<file path="src/rtl/doorlock_pkg.sv">
// Shared definitions for the door-lock key interface: FSM state encodings,
// the released-key constant and the BCD digit to one-hot key decode.
package doorlock_pkg;

  typedef enum logic [2:0] {
    ST_IDLE      = 3'd0,
    ST_START_ON  = 3'd1,
    ST_START_GAP = 3'd2,
    ST_KEY_ON    = 3'd3,
    ST_KEY_GAP   = 3'd4,
    ST_STOP_ON   = 3'd5,
    ST_DONE      = 3'd6
  } keyer_state_t;

  localparam logic [9:0] KEY_NONE = 10'b0;

  // Digits above 9 map to "no key" so a bad nibble can never press anything.
  function automatic logic [9:0] bcd_to_onehot(input logic [3:0] digit);
    logic [9:0] one_hot;
    one_hot = 10'd1;
    if (digit > 4'd9) begin
      one_hot = KEY_NONE;
    end else begin
      one_hot = one_hot << digit;
    end
    return one_hot;
  endfunction

endpackage

</file>
<file path="src/rtl/doorlock_keyer_timer.sv">
// Phase counter for the keyer: restarts from 0 on clear and flags the last
// cycle of a phase whose length is given by limit.
module keyer_timer #(
  parameter int W = 4
) (
  input  logic         clock,
  input  logic         reset,
  input  logic         clear,
  input  logic [W-1:0] limit,
  output logic         last
);

  logic [W-1:0] r_cnt;

  always_ff @(posedge clock) begin
    if (reset || clear) begin
      r_cnt <= '0;
    end else begin
      r_cnt <= r_cnt + W'(1);
    end
  end

  assign last = (r_cnt == limit - W'(1));

endmodule

</file>
<file path="src/rtl/doorlock_keyer.sv">
// Replays a stored BCD code onto the lock's key inputs as a framed sequence:
// start press, one one-hot key press per digit (MSD first), stop press.
module doorlock_keyer
  import doorlock_pkg::*;
#(
  parameter int   NUM_DIGITS = 3,
  parameter int   HOLD_CYC   = 1000,
  parameter int   GAP_CYC    = 1000,
  parameter logic ACT_LVL    = 1'b1
) (
  input  logic                    clock,
  input  logic                    reset,
  input  logic                    go,
  input  logic [4*NUM_DIGITS-1:0] code,
  output logic [9:0]              num,
  output logic                    start,
  output logic                    stop,
  output logic                    busy,
  output logic                    done,
  output logic                    err,
  output logic [2:0]              dbg_state
);

  localparam int MAX_CYC = (HOLD_CYC > GAP_CYC) ? HOLD_CYC : GAP_CYC;
  localparam int TMR_W   = $clog2(MAX_CYC + 1);
  localparam int IDX_W   = (NUM_DIGITS > 1) ? $clog2(NUM_DIGITS) : 1;
  localparam logic [IDX_W-1:0] LAST_IDX = IDX_W'(NUM_DIGITS - 1);

  keyer_state_t            r_state;
  logic [4*NUM_DIGITS-1:0] r_code;
  logic [IDX_W-1:0]        r_idx;
  logic [9:0]              r_num;
  logic                    r_start;
  logic                    r_stop;
  logic                    r_busy;
  logic                    r_done;
  logic                    r_err;

  logic                    w_last;
  logic                    w_clear;
  logic [TMR_W-1:0]        w_limit;
  logic                    w_code_ok;
  logic [IDX_W-1:0]        w_sel_idx;
  logic [3:0]              w_digit;

  // Gap phases use GAP_CYC, every press phase uses HOLD_CYC.
  assign w_limit = ((r_state == ST_START_GAP) || (r_state == ST_KEY_GAP)) ?
                   TMR_W'(GAP_CYC) : TMR_W'(HOLD_CYC);
  assign w_clear = (r_state == ST_IDLE) || (r_state == ST_DONE) || w_last;

  keyer_timer #(.W(TMR_W)) u_timer (
    .clock (clock),
    .reset (reset),
    .clear (w_clear),
    .limit (w_limit),
    .last  (w_last)
  );

  always_comb begin
    w_code_ok = 1'b1;
    for (int i = 0; i < NUM_DIGITS; i++) begin
      if (code[4*i +: 4] > 4'd9) w_code_ok = 1'b0;
    end
  end

  // The digit is looked up one phase early so the key press is registered
  // on the same edge that enters KEY_ON.
  assign w_sel_idx = (r_state == ST_KEY_GAP) ? r_idx + IDX_W'(1) : r_idx;

  always_comb begin
    w_digit = 4'd0;
    for (int i = 0; i < NUM_DIGITS; i++) begin
      if (w_sel_idx == IDX_W'(i)) w_digit = r_code[4*(NUM_DIGITS-1-i) +: 4];
    end
  end

  // go is a valid-only request with no ready: it is taken when seen in IDLE
  // and dropped in any other state; the sender learns the outcome from
  // busy (accepted) or err (rejected) on the following cycle.
  always_ff @(posedge clock) begin
    if (reset) begin
      r_state <= ST_IDLE;
      r_code  <= '0;
      r_idx   <= '0;
      r_num   <= KEY_NONE;
      r_start <= ~ACT_LVL;
      r_stop  <= ~ACT_LVL;
      r_busy  <= 1'b0;
      r_done  <= 1'b0;
      r_err   <= 1'b0;
    end else begin
      r_done <= 1'b0;
      r_err  <= 1'b0;
      unique case (r_state)
        ST_IDLE: begin
          if (go) begin
            if (w_code_ok) begin
              r_code  <= code;
              r_idx   <= '0;
              r_start <= ACT_LVL;
              r_busy  <= 1'b1;
              r_state <= ST_START_ON;
            end else begin
              r_err <= 1'b1;
            end
          end
        end
        ST_START_ON: begin
          if (w_last) begin
            r_start <= ~ACT_LVL;
            r_state <= ST_START_GAP;
          end
        end
        ST_START_GAP: begin
          if (w_last) begin
            r_num   <= bcd_to_onehot(w_digit);
            r_state <= ST_KEY_ON;
          end
        end
        ST_KEY_ON: begin
          if (w_last) begin
            r_num   <= KEY_NONE;
            r_state <= ST_KEY_GAP;
          end
        end
        ST_KEY_GAP: begin
          if (w_last) begin
            if (r_idx == LAST_IDX) begin
              r_stop  <= ACT_LVL;
              r_state <= ST_STOP_ON;
            end else begin
              r_idx   <= w_sel_idx;
              r_num   <= bcd_to_onehot(w_digit);
              r_state <= ST_KEY_ON;
            end
          end
        end
        ST_STOP_ON: begin
          if (w_last) begin
            r_stop  <= ~ACT_LVL;
            r_busy  <= 1'b0;
            r_done  <= 1'b1;
            r_state <= ST_DONE;
          end
        end
        ST_DONE: begin
          r_state <= ST_IDLE;
        end
        default: begin
          r_state <= ST_IDLE;
        end
      endcase
    end
  end

  assign num       = r_num;
  assign start     = r_start;
  assign stop      = r_stop;
  assign busy      = r_busy;
  assign done      = r_done;
  assign err       = r_err;
  assign dbg_state = r_state;

endmodule

</file>
<file path="config.mk">
export PLATFORM = ihp-sg13g2
export DESIGN_NAME = doorlock_keyer
export DESIGN_NICKNAME = d
export VERILOG_FILES = /design/src/rtl/doorlock_pkg.sv /design/src/rtl/doorlock_keyer_timer.sv /design/src/rtl/doorlock_keyer.sv
export SDC_FILE = /design/constraint.sdc
export NUM_CORES = 1
export LEC_CHECK = 0
export ABC_AREA = 1
export ABC_CLOCK_PERIOD_IN_PS = 1400
export BUFFER_PORTS_ARGS = -buffer_cell sg13g2_buf_2
export CORE_ASPECT_RATIO = 1.4
export CORE_MARGIN = 35
export CORE_UTILIZATION = 50
export CTS_BUF_LIST = sg13g2_buf_2
export DETAILED_ROUTE_END_ITERATION = 6
export PLACE_DENSITY = 0.72
export SLEW_MARGIN = 10
export SYNTH_ARGS = -nofsm -noshare
export SYNTH_HDL_FRONTEND = slang
export SYNTH_SLANG_ARGS = --single-unit
</file>
<file path="constraint.sdc">
create_clock -name clock -period 1.4 [get_ports clock]
set_input_delay 0.28 -clock clock [delete_from_list [all_inputs] [get_ports clock]]
set_output_delay 0.28 -clock clock [all_outputs]
set_load 0.005 [all_outputs]
</file>
==> results of run 1 <==
==> synthesized netlist by cell type, drive strengths merged <==
cell type,n,area [um^2]
a21oi,26,241.3
and2,1,9.072
and3,1,12.70
buf,7,92.53
dfrbpq,42,2058
inv,38,206.8
nand2,40,326.6
nand2b,3,27.22
nand3,23,208.7
nand4,2,21.77
nor2,36,275.8
nor2b,25,230.4
nor3,14,134.3
nor4,1,21.77
o21ai,24,217.7
tiehi,1,7.258
xnor2,1,14.52
xor2,1,14.52
==> layout make-up <==
cell class              instances  area (um^2)  area share, %
clock buffers                   9        81.65          1.644
multi-input cells             198         1791          36.06
inverters                      38        210.5          4.238
repair buffers                 58        484.4          9.755
flip-flops and latches         42         2061          41.51
tie cells                      42        304.8          6.138
clock inverters                 6        32.66         0.6577
==> registers in the layout, indices dropped and copies added (netlist names) <==
signal	cells
r_idx	2
u_timer.r_cnt	10
dbg_state	3
r_code	12
stop	1
busy	1
num	10
done	1
start	1
err	1
==> worst max-delay path, stage by stage (launching register included) <==
cell and delay, ps:
dfrbpq_1 250, inv_1 80, nor3_2 140, nor2_1 80, nor2_2 90, nand3_1 120, nand3_1 100, buf_1 90
nand3_1 90, nor2_1 80, nor2b_1 40, nor2b_1 50
==> per-stage QoR <==
stage	hold slack [ps]	setup TNS, ps
final	151.2	0
after global routing	116.9	-484.7
after CTS	145.3	0
after detailed placement	265.6	0
after global placement	261.3	0
after floorplan	246.3	0
==> cell families (layout without fill, tap and decap cells) <==
kind of cell,after synthesis,count (layout),share of synthesized area [%]
flops,42,42,49.93
xor+xnor,2,2,0.7045
buf+inv,45,111,7.266
other cells,1,42,0.1761
compound gates,50,50,11.14
simple gates,146,146,30.78
==> per-layer routing <==
metal   wire [um]  vias to the layer above
Metal1          -                     1121
Metal2       4263                      840
Metal3       3103                       42
Metal4        214                        0
Metal5          0                        -
==> worst paths after layout <==
path                               start                          end  slack [ps]  cells past startpoint
max            dbg_state[2]$_SDFFE_PP0P_          num[7]$_SDFFE_PP0P_          90                     11
min                                reset           start$_SDFFE_PP0P_         150                      2
min reg2reg  u_timer.r_cnt[0]$_SDFF_PP0_  u_timer.r_cnt[0]$_SDFF_PP0_         280                      1
max reg2reg    dbg_state[2]$_SDFFE_PP0P_          num[7]$_SDFFE_PP0P_          90                     11
==> power by group <==
| part | switching, W | internal (W) |
|---|---|---|
| Clock | 0.000274 | 0.000140 |
| Combinational | 0.000460 | 0.000251 |
| Sequential | 0.0000608 | 0.00177 |
==> what timing repair did <==
| action | 4_1_cts | 5_1_grt |
|---|---|---|
| setup endpoints to repair | 0 | 22 |
| setup buffers | 0 | 6 |
| resized for setup | 0 | 11 |
==> impl_metrics.py, run 1 <==
metrics = {
    "outcome": {
        "status": "finished, final reports clean",
    },
    "power_and_ir_drop": {
        "p_leak_nw": 189.9,
        "vdd.ir_drop.worst_mv": 14.98,
        "power_w": 0.002958,
        "p_per_area_nw_per_um2": 595.6,
    },
    "worst_setup_path": {
        "startpoint_type": "flip-flop",
        "criticalPathCategory": "flip-flop to flip-flop",
        "cp.arrival_ps": 1470,
        "cp-end-kind": "flip-flop",
        "crit_required_ps": 1560,
        "cp_max_fo": 5,
    },
    "placement": {
        "placed_cell_area_um2": 4763,
        "dp_hpwl_mm": 5.891,
        "place_inst": 372,
        "gp_congestion": 0.4909,
        "pre_cts_ws_ps": 73.13,
        "port-buffer-count": 32,
    },
    "timing": {
        "relSlewSlack_pct": 91.32,
        "finalWorstSetupSlack_ps": 86.37,
        "fin_crit_ps": 1314,
        "finalCritPeriodShare_pct": 93.83,
        "worstMarginPinSlew_ps": 217.7,
        "drv_slew": 0,
        "hold_violations": 0,
        "drv_fanout": 0,
        "setup_viol": 0,
        "clock_skew_ps": 9.798,
        "fmax_ghz": 0.7613,
    },
    "floorplanning": {
        "coreArea_um2": 7789,
        "dieArea_um2": 26030,
        "n_tap_cell": 0,
        "initial_core_util_pct": 52.90,
        "die_x_um": 146.7,
        "ios": 33,
        "die-height_um": 177.4,
        "fp-row-count": 27,
    },
    "final_layout": {
        "final_common_cell": "buf_2",
        "final_core_util_pct": 63.75,
        "finalNetCount": 404,
        "fill_cells": 450,
        "fin_cells": 393,
        "antenna_cells": 0,
        "area_growth_pct": 20.52,
        "fin_area_um2": 4966,
        "drive_gt1_share_pct": 18.32,
        "layout_common_cells": "buf_2 (44), inv_1 (42), tiehi (42)",
    },
    "logic_synthesis": {
        "synth_cell_type_count": 25,
        "yosys_warnings": 1,
        "syn_area_um2": 4121,
        "synth_seq_cells": 42,
        "yosysSeqAreaShare_pct": 49.93,
        "syn_avg_cell_area_um2": 14.41,
        "synthCells": 286,
    },
    "clocking": {
        "cts_max_level": 3,
        "cts_buffers": 9,
        "ctsHoldBuffers": 0,
        "path_clk_slew_ps": 70,
        "cts_tree": "built",
        "root_buffer": "buf_2",
        "clock_sinks": 42,
        "worstSkewPairLatency_ps": 270,
        "clock_path_buffers": 2,
    },
    "drt": {
        "viasPerCell": 5.097,
        "wl_per_cell_um": 19.29,
        "drtIter0Drc": 109,
        "first_pass_iters": 4,
        "drc": 0,
        "finalWirelength_mm": 7.582,
        "detail-route-antenna-nets": 0,
        "vias": 2003,
    },
    "run": {
        "max_cap_viol_count": 0,
    },
    "global_routing": {
        "metal2_usage_pct": 10.17,
        "grt_overflow": 0,
        "grt_busiest_layer": "Metal2",
        "metal3_usage_pct": 6.060,
        "antenna_found_initial": 0,
        "grt_max_degree": 9,
        "grt_pass1_wl_mm": 11.46,
        "metal4_usage_pct": 0.05144,
        "grt_pass1_vias": 1929,
        "grt_usage_pct": 3.955,
    },
    "min_path": {
        "hp-class": "input pin to flip-flop",
    },
}
Note: power is estimated with default switching activity, not from simulation.
==> run 2, diff against run 1 <==
ABC_AREA = default   (was 1)
PLACE_DENSITY = default   (was 0.72)
PLACE_DENSITY_LB_ADDON = 0.1   (was default)
==> run 2 against run 1 <==
Effect of this change: critical path depth is 4 lower; sequential cell count stayed put; maximum frequency is 4.0% lower; cell count is 5.3% lower; global-route usage is 0.15 points higher; sequential power is 10% lower; largest power group unchanged; register-to-register slack worse by 50 ps; clock skew hardly changed; sequential share of layout area is 0.33 points higher; count of clock-buffer cells in the layout stayed put; die area is 1.4% lower.
==> impl_metrics.py, run 2 <==
metrics = {
    "floorplanning": {
        "n_tap_cell": 0,
        "dieArea_um2": 25670,
        "ios": 33,
        "fp-row-count": 27,
        "initial_core_util_pct": 52.28,
        "die_x_um": 145.8,
        "die-height_um": 176.1,
        "coreArea_um2": 7691,
    },
    "drt": {
        "wl_per_cell_um": 20.55,
        "vias": 2035,
        "wl_metal2_mm": 4.511,
        "wl_metal4_um": 171,
        "detail-route-antenna-nets": 0,
        "finalWirelength_mm": 7.643,
        "drc": 0,
        "viasPerCell": 5.470,
        "first_pass_iters": 4,
        "routed-wl-metal3_mm": 2.959,
        "dr.max_layer_used": "Metal4",
        "drtIter0Drc": 94,
    },
    "global_routing": {
        "grt_max_degree": 9,
        "grt_overflow": 0,
        "grt_pass1_vias": 1927,
        "grt_usage_pct": 4.105,
        "antenna_found_initial": 0,
        "grt_pass1_wl_mm": 11.89,
    },
    "worst_setup_path": {
        "cp.arrival_ps": 1490,
        "slowest_delay_ps": 210,
        "criticalPathCategory": "flip-flop to flip-flop",
        "critical-path-slowest-cell": "dfrbpq_2",
        "crit_required_ps": 1520,
        "crit_buf_inv": 1,
        "cp_max_fo": 4,
        "path_delay_family": "simple AND/OR/NAND/NOR gates",
        "cp-end-kind": "flip-flop",
        "r2r_setup_slack_ps": 30,
        "startpoint_type": "flip-flop",
        "cp_cell_sequence": "nand4_1, or2_1, or3_2, nor4_2, nand3_1, buf_4, o21ai_1",
    },
    "timing": {
        "worstMarginPinSlew_ps": 262.0,
        "tns_ps": 0,
        "finalCritPeriodShare_pct": 97.71,
        "drv_fanout": 0,
        "fin_crit_ps": 1368,
        "relSlewSlack_pct": 89.55,
        "fmax_ghz": 0.7311,
        "grt_setup_unrepaired": "yes",
        "hold_slack_ps": 190.5,
        "setup_viol": 0,
        "clock_skew_ps": 9.992,
        "hold_violations": 0,
        "drv_slew": 0,
    },
    "clocking": {
        "cts_max_level": 3,
        "clock_path_buffers": 2,
        "cts_buffers": 9,
        "path_clk_slew_ps": 70,
        "cts_tree": "built",
        "ctsHoldBuffers": 0,
        "clock_sinks": 42,
        "root_buffer": "buf_2",
        "worstSkewPairLatency_ps": 260,
    },
    "placement": {
        "dp_hpwl_mm": 6.128,
        "gp_congestion": 0.5020,
        "port-buffer-count": 32,
        "placed_cell_area_um2": 4716,
    },
    "run": {
        "max_cap_viol_count": 0,
    },
    "final_layout": {
        "regMostFlops": "r_code",
        "largest_reg_flops": 12,
        "final_core_util_pct": 64.17,
        "finalNetCount": 383,
        "seq_area_um2": 2065,
        "fin_area_um2": 4935,
        "final_common_cell": "nand2_1",
        "fill_cells": 439,
        "drive_gt1_share_pct": 15.59,
        "layout_common_cells": "nand2_1 (46), tiehi (42), buf_2 (42)",
        "area_growth_pct": 22.74,
        "multi_input_area_um2": 1805,
        "antenna_cells": 0,
    },
    "power_and_ir_drop": {
        "vdd.ir_drop.worst_mv": 7.420,
        "p_leak_nw": 183.9,
        "p_per_area_nw_per_um2": 435.6,
        "power_w": 0.002150,
    },
    "logic_synthesis": {
        "syn_area_um2": 4021,
        "yosys_warnings": 1,
        "ys.flop_type": "dfrbpq_1",
        "syn_avg_cell_area_um2": 15.58,
        "synthTopCellsByArea": "dfrbpq_1 (51%), nand2_1 (8.3%), a21oi_1 (6.3%)",
        "yosysSeqAreaShare_pct": 51.18,
        "yosys.area.top_type": "dfrbpq_1",
        "netlist_top_cells_count": "nand2_1 (46), dfrbpq_1 (42), a21oi_1 (28)",
        "synthCells": 258,
        "synth_cell_type_count": 34,
        "synth_seq_cells": 42,
        "synth_most_common_cell": "nand2_1",
        "yosysTopAreaCellShare_pct": 51.18,
    },
    "min_path": {
        "hp-class": "input pin to flip-flop",
    },
    "outcome": {
        "status": "finished, final reports clean",
    },
}
## run 2: cell types whose count changed after synthesis, moves of 5 or more
cell      before  now
nand2b_1       3    8
nand2_2       10    1
nor3_1        13    5
nor2b_1       24    3
inv_1         38   11
nor2_1        32   19
nand3_1       23   17
nand2_1       30   46
a22oi_1        0    5
## run 2: path summary, 6_finish.rpt
kind / startpoint / end / cells after the start
worst min register to register: num[3]$_SDFFE_PP0P_ / num[3]$_SDFFE_PP0P_ / 2
worst min-delay path: code[4] / r_code[4]$_SDFFE_PP0P_ / 3
worst max register to register: u_timer.r_cnt[5]$_SDFF_PP0_ / num[6]$_SDFFE_PP0P_ / 7
worst max-delay path: u_timer.r_cnt[5]$_SDFF_PP0_ / num[6]$_SDFFE_PP0P_ / 7
## run 2: cells by family (layout without fill, tap and decap cells)
| kind of cell | after synthesis | count (layout) | share of synthesized area (%) |
|---|---|---|---|
| AO/OA/AOI/OAI | 61 | 61 | 14.53 |
| XOR/XNOR | 7 | 7 | 2.527 |
| buffers and inverters | 21 | 94 | 3.746 |
| flip-flops | 42 | 42 | 51.18 |
| multiplexers | 2 | 2 | 0.9026 |
| other | 1 | 42 | 0.1805 |
| AND/OR/NAND/NOR | 124 | 124 | 26.94 |
## run 2: layer usage
metal,track usage [%],vias up
Metal1,-,1096
Metal2,11.23,908
Metal3,5.782,31
Metal4,0,0
Metal5,0,-
## run 2: timing repair
action                     4_1_cts  5_1_grt
setup buffers                    2        7
setup endpoints to repair        8       10
pin swaps                        0       13
gates resized for setup          0        5
## run 2: metrics by stage
stage          worst slack [ps]  cells
3_5_place_dp             0.4835    348
5_1_grt                  -94.70    372
6_report                  32.12    372
3_3_place_gp              15.92    348
2_1_floorplan             110.9    299
4_1_cts                   7.060    365
## run 2: layout make-up
| class | instances | area share (%) |
|---|---|---|
| Clock inverter | 6 | 0.6618 |
| Timing Repair Buffer | 68 | 11.84 |
| Multi-Input combinational cell | 194 | 36.58 |
| Tie cell | 42 | 6.176 |
| Sequential cell | 42 | 41.84 |
| Clock buffer | 9 | 1.654 |
| Inverter | 11 | 1.250 |
## run 2: power by group
group	total (W)	internal, W	switching (W)
combinational	0.000101	0.0000372	0.0000639
clock	0.000405	0.000140	0.000265
sequential	0.00164	0.00163	0.00000884
## run 2: worst min-delay path: cells and delay by family
family	cells	cell delay [ps]
and+or+nand+nor	1	30
buffers and inverters	1	60
AOI/OAI and AO/OA	1	50
==> run 3, diff against run 2 <==
CAP_MARGIN = 10   (was default)
CORE_MARGIN = default   (was 35)
==> run 3 against run 2 <==
Effect of this change: non-clock buffer count rose by 4; register-to-register slack barely moved; clock skew barely moved; critical path depth fell by 1; die area fell by 39%; total power barely moved; clock power barely moved; critical endpoint is now num[2]$_SDFFE_PP0P_; largest power group unchanged; highest routed layer unchanged.
==> impl_metrics.py, run 3 (same netlist as run 2, synthesis figures left out) <==
metrics = {
    "timing": {
        "fmax_ghz": 0.7381,
        "hold_violations": 0,
        "worstMarginPinSlew_ps": 240.3,
        "finalCritPeriodShare_pct": 96.77,
        "relSlewSlack_pct": 90.42,
        "clock_skew_ps": 10.25,
        "drv_fanout": 0,
        "grt_setup_unrepaired": "yes",
        "drv_slew": 0,
        "fin_crit_ps": 1355,
        "setup_viol": 0,
    },
    "power_and_ir_drop": {
        "p_per_area_nw_per_um2": 434.1,
        "vdd.ir_drop.worst_mv": 3.566,
        "p_leak_nw": 188.1,
        "power_w": 0.002149,
    },
    "worst_setup_path": {
        "criticalPathCategory": "flip-flop to flip-flop",
        "crit_required_ps": 1510,
        "r2r_setup_slack_ps": 50,
        "startpoint_type": "flip-flop",
        "cp-end-kind": "flip-flop",
        "cp_max_fo": 4,
        "regToRegEndpoint": "num[2]$_SDFFE_PP0P_",
        "r2r-start": "u_timer.r_cnt[7]$_SDFF_PP0_",
        "r2r_cells": 6,
        "cp.arrival_ps": 1470,
    },
    "drt": {
        "viasPerCell": 5.247,
        "drc": 0,
        "drtIter0Drc": 147,
        "finalWirelength_mm": 7.010,
        "first_pass_iters": 4,
        "wl_metal4_um": 285,
        "vias": 1973,
        "wl_metal2_mm": 4.115,
        "routed-wl-metal3_mm": 2.609,
        "wl_per_cell_um": 18.64,
        "detail-route-antenna-nets": 0,
    },
    "final_layout": {
        "drive_gt1_share_pct": 15.96,
        "regMostFlops": "r_code",
        "finalNetCount": 387,
        "final_common_cell": "nand2_1",
        "fill_cells": 418,
        "final_core_util_pct": 64.35,
        "antenna_cells": 0,
        "largest_reg_flops": 12,
        "area_growth_pct": 23.10,
        "layout_common_cells": "nand2_1 (46), buf_2 (45), tiehi (42)",
    },
    "clocking": {
        "ctsHoldBuffers": 0,
        "cts_max_level": 3,
        "clock_sinks": 42,
        "clock_path_buffers": 2,
        "cts_buffers": 9,
        "worstSkewPairLatency_ps": 250,
        "root_buffer": "buf_2",
        "cts_tree": "built",
        "path_clk_slew_ps": 70,
    },
    "min_path": {
        "holdPathEnd": "r_code[8]$_SDFFE_PP0P_",
        "min_path_cells": 3,
        "hp-start": "code[8]",
        "hp-class": "input pin to flip-flop",
    },
    "floorplanning": {
        "initial_core_util_pct": 52.28,
        "die_x_um": 110.8,
        "dieArea_um2": 15630,
        "die-height_um": 141.1,
        "coreArea_um2": 7691,
        "fp-row-count": 27,
        "n_tap_cell": 0,
        "ios": 33,
    },
    "global_routing": {
        "grt_pass1_wl_mm": 11.13,
        "antenna_found_initial": 0,
        "grt_max_degree": 9,
        "grt_overflow": 0,
        "grt_usage_pct": 6.444,
        "grt_pass1_vias": 1953,
    },
    "run": {
        "max_cap_viol_count": 0,
    },
    "placement": {
        "port-buffer-count": 32,
        "gp_congestion": 0.4962,
        "dp_hpwl_mm": 5.474,
    },
    "outcome": {
        "status": "finished, final reports clean",
    },
}
-- run 3: cell types whose count changed in the layout (fill, tap and decap cells not counted), sizes merged --
cell / previous run / this run
buf: 77 / 81
-- run 3: how the worst max path moves through the flow --
stage                     cells past startpoint                         from  slack [ps]             endpoint
after floorplan                               7    dbg_state[2]$_SDFFE_PP0P_         110  num[0]$_SDFFE_PP0P_
after global placement                        6  u_timer.r_cnt[7]$_SDFF_PP0_          40  num[7]$_SDFFE_PP0P_
after detailed placement                      6  u_timer.r_cnt[7]$_SDFF_PP0_          20  num[7]$_SDFFE_PP0P_
after CTS                                     6  u_timer.r_cnt[7]$_SDFF_PP0_          20  num[2]$_SDFFE_PP0P_
after global routing                          6  u_timer.r_cnt[7]$_SDFF_PP0_         -70  num[2]$_SDFFE_PP0P_
final                                         6  u_timer.r_cnt[7]$_SDFF_PP0_          50  num[2]$_SDFFE_PP0P_
-- run 3: metal layers --
layer   global-route usage, %  part of all wire, %
Metal5                      0                    0
Metal3                  8.802                   37
Metal4                      0                  4.1
Metal2                  18.24                   59
-- run 3: worst max-delay path, cell delays in order, from the launching register on --
cell and delay [ps]:
dfrbpq_2 210, nand4_1 150, or2_1 150, or3_2 170, nor4_2 190, nand3_1 210
o21ai_1 120
-- run 3: layout make-up --
class / instances / area (um^2) / share of cell area (%)
inverters: 11 / 61.69 / 1.246
multi-input cells: 194 / 1809 / 36.55
repair buffers: 72 / 595.1 / 12.02
flip-flops and latches: 42 / 2065 / 41.72
clock inverters: 6 / 32.66 / 0.6598
tie cells: 42 / 304.8 / 6.158
clock buffers: 9 / 81.65 / 1.650
-- run 3: through the flow --
stage          setup TNS [ps]  hold slack, ps  instances  cell area [um^2]  setup slack [ps]
3_3_place_gp                0           273.0        349              4727             43.60
4_1_cts                     0           176.1        365              4855             17.75
3_5_place_dp                0           274.9        349              4727             17.42
5_1_grt                -230.6           152.3        376              4950            -65.12
2_1_floorplan               0           270.2        299              4318             110.9
6_report                    0           195.2        376              4950             45.21
-- run 3: timing repair --
item	in CTS	in global routing
resized for setup	0	6
endpoints found under the setup margin	4	10
pin swaps	0	14
setup buffers	1	11
-- run 3: power by group --
part	internal, W	total (W)	switching [W]
Clock	0.000140	0.000404	0.000264
Sequential	0.00163	0.00164	0.00000890
Combinational	0.0000379	0.000102	0.0000636
Total	0.00181	0.00215	0.000336
